$ cat src/rtl/seg7_scan_driver.sv
// seg7_scan_driver: encodes a packed hex value and scans it one digit at a time onto a shared segment bus.
// Updates are staged in a pending register and only land at frame boundaries, so a frame never tears.
module seg7_scan_driver #(
   parameter int NUM_DIGITS  = 4,
   parameter int REFRESH_DIV = 1000
) (
   input  logic                    clk,
   input  logic                    reset,
   input  logic [4*NUM_DIGITS-1:0] value,
   input  logic                    load,
   input  logic                    enable,
   input  logic                    lz_en,
   output logic [6:0]              display,
   output logic [NUM_DIGITS-1:0]   digit_sel,
   output logic                    frame_done
);
   localparam int IW = NUM_DIGITS > 1 ? $clog2(NUM_DIGITS) : 1;
   localparam int PW = $clog2(REFRESH_DIV);
   logic [PW-1:0]           r_pre;
   logic [IW-1:0]           r_idx;
   logic [4*NUM_DIGITS-1:0] r_active;
   logic [4*NUM_DIGITS-1:0] r_pending;
   logic                    r_pend_flag;
   logic                    w_tick;
   logic                    w_frame;
   logic [3:0]              w_nib;
   logic [6:0]              w_seg;
   logic [NUM_DIGITS:0]     w_zf;
   logic [NUM_DIGITS-1:0]   w_sup;

   function automatic logic [6:0] encode(input logic [3:0] n);
      case (n)
         4'h0: encode = 7'b1111110;
         4'h1: encode = 7'b0110000;
         4'h2: encode = 7'b1101101;
         4'h3: encode = 7'b1111001;
         4'h4: encode = 7'b0110011;
         4'h5: encode = 7'b1011011;
         4'h6: encode = 7'b1011111;
         4'h7: encode = 7'b1110000;
         4'h8: encode = 7'b1111111;
         4'h9: encode = 7'b1110011;
         4'hA: encode = 7'b1110111;
         4'hB: encode = 7'b0011111;
         4'hC: encode = 7'b1001110;
         4'hD: encode = 7'b0111101;
         4'hE: encode = 7'b1001111;
         default: encode = 7'b1000111;
      endcase
   endfunction

   assign w_tick  = enable && r_pre == PW'(REFRESH_DIV - 1);
   assign w_frame = w_tick && r_idx == IW'(NUM_DIGITS - 1);

   // w_zf[i]: nibbles i..top of the active value are all zero
   assign w_zf[NUM_DIGITS] = 1'b1;
   generate
      for (genvar g = 0; g < NUM_DIGITS; g++) begin : g_lz
         assign w_zf[g]  = w_zf[g+1] && r_active[4*g +: 4] == 4'h0;
         assign w_sup[g] = (g > 0) && w_zf[g];
      end
   endgenerate

   assign w_nib = r_active[4*r_idx +: 4];
   assign w_seg = lz_en && w_sup[r_idx] ? 7'b0 : encode(w_nib);

   always_ff @(posedge clk or posedge reset) begin
      if (reset) begin
         r_pre       <= '0;
         r_idx       <= '0;
         r_active    <= '0;
         r_pending   <= '0;
         r_pend_flag <= 1'b0;
         display     <= '0;
         digit_sel   <= '0;
         frame_done  <= 1'b0;
      end else begin
         if (w_tick) begin
            r_pre <= '0;
            r_idx <= w_frame ? '0 : r_idx + 1'b1;
         end else if (enable) begin
            r_pre <= r_pre + 1'b1;
         end
         // a load on the boundary itself is the newest data and bypasses pending
         if (w_frame) begin
            r_active    <= load ? value : r_pend_flag ? r_pending : r_active;
            r_pend_flag <= 1'b0;
         end else if (load) begin
            r_pending   <= value;
            r_pend_flag <= 1'b1;
         end
         display    <= enable ? w_seg : '0;
         digit_sel  <= enable ? NUM_DIGITS'(1) << r_idx : '0;
         frame_done <= w_frame;
      end
   end
endmodule

$ cat config.mk
export PLATFORM = asap7
export DESIGN_NAME = seg7_scan_driver
export DESIGN_NICKNAME = d
export VERILOG_FILES = /design/src/rtl/seg7_scan_driver.sv
export SDC_FILE = /design/constraint.sdc
export NUM_CORES = 1
export LEC_CHECK = 0
export ABC_AREA = 1
export BUFFER_PORTS_ARGS = -buffer_cell BUFx2_ASAP7_75t_R
export CORE_UTILIZATION = 65
export CORNER = TC
export CTS_CLUSTER_SIZE = 14
export DETAILED_ROUTE_END_ITERATION = 6
export GPL_TIMING_DRIVEN = 0
export HOLD_SLACK_MARGIN = 10.0
export PLACE_DENSITY_LB_ADDON = 0.3
export REMOVE_ABC_BUFFERS = 1
export SLEW_MARGIN = 20
export SYNTH_ARGS = -nofsm -noshare
export SYNTH_HDL_FRONTEND = slang
export SYNTH_SLANG_ARGS = --single-unit
export TNS_END_PERCENT = 20
$ cat constraint.sdc
# times in ps, capacitances in fF
create_clock -name clk -period 396 [get_ports clk]
set_input_delay 79.2 -clock clk [delete_from_list [all_inputs] [get_ports clk]]
set_output_delay 79.2 -clock clk [all_outputs]
set_load 10 [all_outputs]
## Word level (Yosys, flattened, before mapping)

Memories as Yosys holds them, arrays and structs flattened.
Cells that the tools add are included.

| word-level totals | value |
|---|---|
| register bits | 57 |
| bits in read-only memories | 112 |
| word-level logic and storage cells | 42 |
| memories kept | 1 |

Memories:

| memory | words | bits a word | rd ports | clocked after Yosys merged registers in | write ports | RTL line | source |
|---|---|---|---|---|---|---|---|
| (name not given) | 16 | 7 | 1 | 0 | 0 | 32 | `case (n)` |

| cells by class | value |
|---|---|
| add/sub/neg operators | 2 |
| order comparisons | 1 |
| equality and inequality tests | 2 |
| shifts and indexed selects | 2 |
| muxes and demuxes | 12 |
| bitwise operators | 1 |
| reduce and logical (&&, ||, !) cells | 13 |

Operators with widths:

| operator | count |
|---|---|
| two-way mux 16 bit | 2 |
| two-way mux 10 bit | 2 |
| indexed part select 16 x 5 -> 4 bit | 1 |
| two-way mux 7 bit | 2 |
| logical NOT 4 bit | 3 |
| adder 10 x 1 -> 10 bit, second input constant | 1 |
| equality test 10 bit, second input constant | 1 |
| nonzero test 2 bit | 3 |
| logical AND 1 bit | 5 |
| two-way mux 4 bit | 1 |
| AND reduction 2 bit | 2 |
| left shift 1 x 2 -> 4 bit, first input constant | 1 |
| < comparator 2 x 3 -> 1 bit, second input constant | 1 |
| two-way mux 1 bit | 3 |
| adder 2 x 1 -> 2 bit, second input constant | 1 |
| binary-select mux 1 bit (select 2 bit) | 1 |
| equality test 2 bit, second input constant | 1 |
| two-way mux 2 bit | 1 |
| NOT 1 bit | 1 |

## Longest topological paths before layout

Gate-level depths: netlist of run 1.

| depth | value |
|---|---|
| depth after elaboration | 8 |
| mapped depth | 10 |
| mapped depth without buffers | 8 |

## Least setup slack after synthesis of run 1

No wires, ideal clock.

| timing | value |
|---|---|
| path kind | input-to-reg |
| from | input port enable |
| to | register r_pending[10] |
| setup time | 21.2 ps |
| arrival time | 257.8 ps |
| data required time | 374.8 ps |
| setup slack | 117.1 ps |
| stages on the path | 10 |
| path buffers | 3 |
| cell sequence | BUFx12f > INVx8 > NOR2x2 > AND4x1 > BUFx6f > NAND3x2 > INVx8 > BUFx12f > OAI21x1 > NAND2x2 |

| between the ends | value |
|---|---|
| cells in the longest elaborated chain, start to end | 4 |

RTL lines:

| element | RTL line | source |
|---|---|---|
| start, declared | 11 | `input logic enable,` |
| logical AND 1 bit | 52 | `assign w_tick = enable && r_pre == PW'(REFRESH_DIV - 1);` |
| logical AND 1 bit | 53 | `assign w_frame = w_tick && r_idx == IW'(NUM_DIGITS - 1);` |
| NOT 1 bit (no line) | - |  |
| AND reduction 2 bit (no line) | - |  |
| end signal, assigned | 89 | `r_pending <= value;` |
| end, declared | 22 | `logic [4*NUM_DIGITS-1:0] r_pending;` |

No other way between the ends.
A chain may end at the register's enable or synchronous reset.

## Final worst setup path of run 1

| timing | value |
|---|---|
| from | register r_idx[0] |
| to | register r_active[9] |

| between the ends | value |
|---|---|
| cells in the longest elaborated chain, start to end | 3 |

RTL lines:

| element | RTL line | source |
|---|---|---|
| start, declared | 20 | `logic [IW-1:0] r_idx;` |
| start signal, assigned | 80 | `r_idx <= w_frame ? '0 : r_idx + 1'b1;` |
| equality test 2 bit | 53 |  |
| logical AND 1 bit | 53 |  |
| AND reduction 2 bit (no line) | - |  |
| end signal, assigned | 86 | `r_active <= load ? value : r_pend_flag ? r_pending : r_active;` |
| end, declared | 21 | `logic [4*NUM_DIGITS-1:0] r_active;` |

No other way between the ends.

==> results of run 1 <==
## worst paths after layout
check | cells past startpoint | slack (ps) | endpoint | from
setup reg to reg | 7 | 18 | r_active[9] | r_idx[0]
hold reg to reg | 3 | 69 | r_pending[6] | r_pending[6]
setup / recovery | 7 | 18 | r_active[9] | r_idx[0]
hold / removal | 2 | 27 | r_pending[14] | reset
max in group asynchronous | 3 | 300 | r_pending[11] | reset
min in group clk | 3 | 40 | r_pending[5] | value[5]
## cells in the mapped netlist
cell / number
NOR2x2: 20
AND2x2: 6
NAND3x2: 1
BUFx12f: 4
AOI211x1: 1
XOR2x2: 4
BUFx4f: 1
AND4x2: 2
NOR2x1: 47
AOI21x1: 35
BUFx3: 3
AND3x1: 7
XNOR2x2: 1
INVx8: 2
TIEHIx1: 1
AO21x1: 23
NAND3x1: 17
INVx1: 59
OAI21x1: 34
INVx4: 1
OA21x2: 3
NAND2x2: 17
DFFASRHQNx1: 57
BUFx4: 1
OR2x2: 1
OR4x1: 1
BUFx5: 3
INVx3: 1
NOR3x1: 18
NAND2x1: 21
BUFx6f: 5
AND4x1: 2
INVx2: 3
OR3x1: 1
BUFx2: 4
## cell type report
type	instances	share of cell area, %
tie	57	3.82
sequential	57	33.1
timing repair buffer	38	5.75
multi-input combinational	262	46.8
clock inverter	3	0.358
inverter	66	4.94
tap	68	3.04
clock buffer	13	2.17
## report_power, final
part / switching [µW] / internal [µW] / total (µW)
logic: 55.9 / 41.1 / 97.1
clock network: 64.2 / 63.6 / 128
registers: 20.2 / 148 / 168
total: 140 / 253 / 393
## logic make-up after synthesis
kind of cell | share of synthesized area, %
AOI/OAI and AO/OA | 18.1
xor gates and xnor gates | 1.38
buffers and inverters | 10.5
DFF | 37.1
other | 0.0752
and+or+nand+nor | 32.8
## through the flow
stage,TNS [ps],total power [µW]
after detailed placement,-2062,269
after global placement,-2580,265
after floorplan,-453,250
final,0,393
after global routing,0,407
after CTS,0,394
## per-layer routing
layer | vias up | track usage, %
M2 | 1910 | 17.9
M4 | 26 | 2.13
M5 | 0 | 2.89
M1 | 1397 | -
M3 | 145 | 19.2
M6 | 0 | 0
M7 | - | 0
## state kept, by name (all words and copies together) (netlist names)
register,count
r_pre,10
digit_sel,4
r_active,16
r_pending,16
r_idx,2
display,7
r_pend_flag,1
frame_done,1
## timing repair
item | CTS | global route
setup endpoints to repair | 37 | 22
hold buffers | 0 | 0
gates resized for setup | 1 | 1
cloned | 0 | 0
setup buffers | 1 | 1
pin swaps | 0 | 1
endpoints found under the hold margin | 0 | 0
==> results.yml, run 1 <==
finish:
  fin_area_um2: 65.2
  final_cells: 564
  fill_cells: 430
  drive_above_1_share_pct: 23.6
  final_cell_mix: "58 x INVx1, 57 x DFFASRHQNx1, 57 x TIEHIx1"
  seqCellArea_um2: 21.6
  multi_input_area_um2: 30.5
  finish.utilization_pct: 75.6
  final_nets: 512
  syn_to_final_growth_pct: 12.0
  layout_commonest_cell: "INVx1"
  insertedDiodeCount: 0
floorplanning:
  die_w_um: 11.5
  start_util_pct: 67.5
  die_area_um2: 131
  io_pins: 33
  core_um2: 86.3
  rows: 34
  dieHeight_um: 11.5
route:
  wl_m4_um: 59
  routedWlPerCell_um: 1.52
  drc: 0
  first_pass_iters: 3
  wl_m2_um: 298
  wl_m3_um: 472
  vias: 3478
  via_per_inst: 6.17
  top_layer: "M5"
  wl_um: 857
  ant_nets: 0
  dr.first_iter.drc_count: 62
worst_setup_path:
  path_max_fanout: 32
  crit_type: "reg -> reg"
  crit_path_end_kind: "flop"
  path_buf_inv: 3
  cp-start-kind: "flop"
  cp.arrival_ps: 433
  slowest_delay_ps: 123
  required_ps: 451
  cp_slowest_cell: "DFFASRHQNx1"
  cpMostUsedCell: "NOR2x2"
  path_cells: "NOR2x2 -> NAND3x2 -> BUFx16f -> BUFx12f -> INVx8 -> AOI21x1 -> NOR2x2"
  cp_top_family: "flip-flops"
timing:
  timing.fmax_mhz: 2650
  timing.slew.headroom_pct: 45.6
  hold_viol_final: 0
  tightest_slew_ps: 174
  final.setup.worst_slack_ps: 18.0
  hold_ws_ps: 26.8
  min_period_ps: 378
  rsz0062_at_grt: "no"
  maxSlewViolCount: 0
  setup_viol: 0
  skew_ps: 5.84
  final.period_utilization_pct: 95.5
grt:
  grt_max_degree: 50
  grt_pass1_wl_um: 1520
  grt_pass1_vias: 3456
  track_usage_pct: 8.67
  overflow: 0
logic_synthesis:
  yosysTopAreaCell: "DFFASRHQNx1"
  synthTopCellsByArea: "DFFASRHQNx1 37%, NOR2x1 7.1%, AOI21x1 7.0%"
  synth_top_area_share_pct: 37.1
  synth_cell_types: 35
  syn_area_per_cell_um2: 0.143
  synth_cells: 407
  ys_seq_elements: 57
  synth_area_um2: 58.2
  yosysWarnings: 1
  yosysSeqAreaShare_pct: 37.1
run_status:
  status: "finished clean"
placed_design:
  placed_area_um2: 63.2
  port_buffers: 32
  gp_congestion: 0.512
  dp_cells: 546
  dp_hpwl_um: 640
  place_ws_ps: -101
clock_tree:
  cts_root_buffer: "BUFx2"
  cts_tree: "done"
  clock_latency_ps: 62
  cts_made_buffers: 9
  clock_path_buffers: 2
  cts.sinks: 57
  ctsHtreeMaxLevel: 3
  clk_pin_slew_worst_paths_ps: 31
power_and_ir_drop:
  ir_drop_mv: 2.64
  leakagePower_uw: 0.0484
  power_density_mw_per_mm2: 6030
flow_run:
  max-cap-violations: 0
worst_hold_path:
  hold_path_class: "in -> async"
(Power assumes the default switching activity.)
==> run 2: changes to the inputs <==
--- a/config.mk
+++ b/config.mk
@@ -5,9 +5,9 @@
 export SDC_FILE = /design/constraint.sdc
 export NUM_CORES = 1
 export LEC_CHECK = 0
-export ABC_AREA = 1
+export ABC_AREA = 0
 export BUFFER_PORTS_ARGS = -buffer_cell BUFx2_ASAP7_75t_R
-export CORE_UTILIZATION = 65
+export CORE_UTILIZATION = 64
 export CORNER = TC
 export CTS_CLUSTER_SIZE = 14
 export DETAILED_ROUTE_END_ITERATION = 6
==> results.yml, run 2 <==
run_status:
  status: "finished clean"
timing:
  min_period_ps: 347
  tightest_slew_ps: 157
  rsz0062_at_grt: "no"
  fin_tns_setup_ps: 0
  maxSlewViolCount: 0
  setup_viol: 0
  skew_ps: 5.74
  hold_viol_final: 0
  final.period_utilization_pct: 87.6
  final.setup.worst_slack_ps: 49.2
  timing.slew.headroom_pct: 50.8
  timing.fmax_mhz: 2880
worst_setup_path:
  ff2ff_path_depth: 5
  crit_path_end_kind: "flop"
  ff2ff_setup_slack_ps: 49
  cp-start-kind: "flop"
  path_max_fanout: 11
  required_ps: 449
  cp.arrival_ps: 400
  crit_type: "reg -> reg"
power_and_ir_drop:
  finalPower_uw: 369
  ir_drop_mv: 1.98
  leakagePower_uw: 0.0364
  power_density_mw_per_mm2: 6970
finish:
  final_cells: 455
  reg_top3: "r_active (16), r_pending (16), r_pre (10)"
  drive_above_1_share_pct: 29.0
  insertedDiodeCount: 0
  final_cell_mix: "57 x DFFASRHQNx1, 57 x TIEHIx1, 43 x BUFx2"
  syn_to_final_growth_pct: 15.1
  fin_area_um2: 53.0
  final_nets: 412
floorplanning:
  dieHeight_um: 10.5
  rows: 31
  io_pins: 33
  die_area_um2: 110
  core_um2: 70.5
  die_w_um: 10.5
  start_util_pct: 65.3
clock_tree:
  ctsHoldBuffers: 0
  clock_path_buffers: 2
  cts_made_buffers: 9
  cts-resized-gates: 0
  cts_root_buffer: "BUFx2"
  ctsHtreeMaxLevel: 3
  clock_latency_ps: 60
  cts.sinks: 57
  cts_setup_buffers: 0
  clk_pin_slew_worst_paths_ps: 28
  cts_tree: "done"
grt:
  track_usage_pct: 8.39
  use_m3_pct: 17.1
  grt_max_degree: 33
  grt_pass1_wl_um: 1210
  grt_use_m2_pct: 17.6
  overflow: 0
  busiest_layer: "M2"
  grt_util_m4_pct: 2.90
  grt_pass1_vias: 2852
logic_synthesis:
  ys_async_sr_fraction_pct: 100
  synth_cell_types: 37
  synth_area_um2: 46.0
  synth_flop_cell: "DFFASRHQNx1"
  yosys.area_share.xor_xnor_pct: 2.82
  synth_comb_area_leader: "compound AO/OA/AOI/OAI gates"
  synthTopCellsByArea: "DFFASRHQNx1 47%, NAND2x1 5.1%, OA21x2 5.1%"
  yosysWarnings: 1
  yosys.area_share.adder_pct: 0.285
  yosysSeqAreaShare_pct: 46.9
  yosysTopAreaCell: "DFFASRHQNx1"
  synth_commonest_cells: "57 x DFFASRHQNx1, 41 x INVx1, 27 x NAND2x1, 23 x OA21x2, 22 x NOR2x1"
  synth.most_common_cell: "DFFASRHQNx1"
  synth_simple_gate_area_share_pct: 19.3
  synth_cells: 305
  ys_seq_elements: 57
  syn_area_per_cell_um2: 0.151
  synth_compound_area_share_pct: 23.3
  synth_top_area_share_pct: 46.9
route:
  wl_um: 692
  drc: 0
  via_per_inst: 6.46
  first_pass_iters: 4
  dr.first_iter.drc_count: 64
  ant_nets: 0
  wl_m4_um: 71
  wl_m3_um: 346
  routedWlPerCell_um: 1.52
  vias: 2940
  wl_m2_um: 250
worst_hold_path:
  hold_path_class: "in -> async"
placed_design:
  port_buffers: 32
  placed_area_um2: 51.8
  gp_congestion: 0.565
  dp_cells: 442
  dp_hpwl_um: 510
  place_ws_ps: 56.6
flow_run:
  max-cap-violations: 0
[run 2: cell types whose count changed after synthesis, sizes merged, moves of 18 or more]
cell	change
NOR2	-45
AOI21	-33
OAI21	-32
INV	-24
OA21	+20
NAND3	-18
[run 2: per-stage QoR]
step / utilization, % / hold slack (ps)
2_1_floorplan: - / 64.0
3_3_place_gp: 72.5 / 65.6
3_5_place_dp: 73.5 / 67.2
4_1_cts: 75.1 / 19.1
5_1_grt: 75.1 / 15.7
6_report: 75.1 / 19.1
[run 2: final timing paths]
check,startpoint,end
setup / recovery,r_idx[1],display[6]
setup reg to reg,r_idx[1],display[6]
hold / removal,reset,r_pre[2]
min in group clk,value[10],r_pending[10]
hold reg to reg,r_pend_flag,r_pend_flag
max in group asynchronous,reset,r_pending[5]
[run 2: critical path: stages, from the launching register on]
cell,delay (ps)
DFFASRHQNx1,100
INVx1,53
OA211x2,66
OR4x1,51
OR3x1,34
OA211x2,35
[run 2: cell type report]
class / count / area, µm²
flip-flops and latches: 57 / 21.6
inverters: 42 / 1.87
multi-input cells: 190 / 21.1
tie cells: 57 / 2.49
well taps: 62 / 1.81
clock buffers: 13 / 1.18
repair buffers: 34 / 2.97
fillers: 374 / 17.5
[run 2: where the power goes]
part	internal, µW	leakage, µW	switching [µW]
registers	164	0.0105	25.7
logic	40.1	0.0245	37.7
clock network	46.5	0.00130	55.1
[run 2: cell families after synthesis]
kind of cell,count (synthesis)
AO/OA/AOI/OAI,86
XOR/XNOR,8
adder cells (fa/ha/maj),1
buffers and inverters,57
flip-flops,57
other,1
AND/OR/NAND/NOR,95
[run 2: routing by layer]
| metal | vias to the layer above | share of wire (%) |
|---|---|---|
| M1 | 1146 | - |
| M2 | 1611 | 36 |
| M3 | 160 | 50 |
| M4 | 23 | 10 |
| M5 | 0 | 3.5 |
| M6 | 0 | 0 |
| M7 | - | 0 |
==> run 3: changes to the inputs <==
--- a/config.mk
+++ b/config.mk
@@ -7,7 +7,7 @@
 export LEC_CHECK = 0
 export ABC_AREA = 0
 export BUFFER_PORTS_ARGS = -buffer_cell BUFx2_ASAP7_75t_R
-export CORE_UTILIZATION = 64
+export CORE_UTILIZATION = 60
 export CORNER = TC
 export CTS_CLUSTER_SIZE = 14
 export DETAILED_ROUTE_END_ITERATION = 6
@@ -15,6 +15,7 @@
 export HOLD_SLACK_MARGIN = 10.0
 export PLACE_DENSITY_LB_ADDON = 0.3
 export REMOVE_ABC_BUFFERS = 1
+export SKIP_CTS_REPAIR_TIMING = 1
 export SLEW_MARGIN = 20
 export SYNTH_ARGS = -nofsm -noshare
 export SYNTH_HDL_FRONTEND = slang
==> results.yml, run 3 (synthesis results as in run 2) <==
floorplanning:
  dieHeight_um: 10.8
  die_w_um: 10.8
  start_util_pct: 61.3
  rows: 32
  die_area_um2: 116
  io_pins: 33
  core_um2: 75.1
route:
  wl_m2_um: 253
  wl_m3_um: 344
  vias: 2902
  dr.first_iter.drc_count: 37
  via_per_inst: 6.31
  first_pass_iters: 2
  wl_um: 696
  routedWlPerCell_um: 1.51
  wl_m4_um: 78
  drc: 0
  ant_nets: 0
placed_design:
  port_buffers: 32
  gp_congestion: 0.552
  dp_hpwl_um: 516
  dp_cells: 444
finish:
  reg_top3: "r_active (16), r_pending (16), r_pre (10)"
  final_cell_mix: "57 x DFFASRHQNx1, 57 x TIEHIx1, 43 x BUFx2"
  insertedDiodeCount: 0
  syn_to_final_growth_pct: 16.2
  drive_above_1_share_pct: 29.5
  final_cells: 460
  final_nets: 412
timing:
  final.period_utilization_pct: 87.6
  timing.slew.headroom_pct: 52.8
  min_period_ps: 347
  skew_ps: 7.85
  maxSlewViolCount: 0
  timing.fmax_mhz: 2880
  setup_viol: 0
  rsz0062_at_grt: "no"
  tightest_slew_ps: 151
  hold_viol_final: 0
  fin_tns_setup_ps: 0
clock_tree:
  ctsHtreeMaxLevel: 3
  clk_pin_slew_worst_paths_ps: 29
  cts_root_buffer: "BUFx2"
  clock_path_buffers: 2
  cts.sinks: 57
  cts_made_buffers: 9
  clock_latency_ps: 61
  cts_tree: "done"
power_and_ir_drop:
  leakagePower_uw: 0.0369
  ir_drop_mv: 2.01
  power_density_mw_per_mm2: 7330
worst_setup_path:
  timing.rr.end: "display[6]"
  cp.arrival_ps: 401
  r2r_start: "r_idx[1]"
  crit_path_end_kind: "flop"
  path_max_fanout: 11
  crit_start: "r_idx[1]"
  cp-start-kind: "flop"
  crit_type: "reg -> reg"
  endpoint: "display[6]"
  ff2ff_path_depth: 5
  required_ps: 450
  ff2ff_setup_slack_ps: 49
worst_hold_path:
  hold_path_class: "in -> async"
grt:
  grt_pass1_vias: 2792
  grt_max_degree: 33
  overflow: 0
  track_usage_pct: 8.01
  grt_pass1_wl_um: 1190
run_status:
  status: "finished clean"
flow_run:
  max-cap-violations: 0
-- run 3: worst min-delay path by stage --
stage / startpoint / slack, ps / cells past startpoint / endpoint
6_report: reset / 19 / 2 / r_pre[4]
5_1_grt: reset / 15 / 2 / r_pre[4]
4_1_cts: reset / 18 / 2 / r_pre[5]
3_5_place_dp: r_pend_flag / 68 / 1 / r_pend_flag
3_3_place_gp: r_pend_flag / 66 / 1 / r_pend_flag
2_1_floorplan: r_pend_flag / 64 / 1 / r_pend_flag
-- run 3: per-layer routing --
metal / up-vias / GRT usage [%] / share of wire (%)
M1: 1151 / - / -
M2: 1595 / 17.5 / 36
M3: 134 / 16.0 / 49
M4: 22 / 3.41 / 11
M5: 0 / 2.57 / 2.9
M6: 0 / 0 / 0
M7: - / 0 / 0
-- run 3: area by class of cell --
class / count / area, µm²
repair buffers: 34 / 2.97
clock inverters: 1 / 0.0729
clock buffers: 15 / 1.53
multi-input cells: 190 / 21.1
flip-flops and latches: 57 / 21.6
fillers: 396 / 21.7
well taps: 64 / 1.87
inverters: 42 / 1.87
tie cells: 57 / 2.49
-- run 3: report_power, final --
part | internal (µW) | switching, µW | leakage, µW | total (µW)
logic | 40.1 | 37.9 | 0.0245 | 78.1
registers | 164 | 25.8 | 0.0105 | 190
clock network | 64.1 | 59.7 | 0.00185 | 124
-- run 3: worst max-delay path, stage by stage (launching register included) --
cell	delay (ps)
DFFASRHQNx1	102
INVx1	53
OA211x2	66
OR4x1	51
OR3x1	33
OA211x2	35
-- run 3: through the flow --
stage	power (µW)	hold WS (ps)	setup WS [ps]	area, µm²	util [%]
after global routing	403	14.9	37.1	53.5	71.2
after global placement	268	65.7	57.4	51.2	68.2
after detailed placement	272	68.1	55.3	51.9	69.0
after floorplan	256	64.0	79.1	47.0	-
final	392	19.1	49.1	53.5	71.2
after CTS	392	18.1	48.8	53.5	71.2
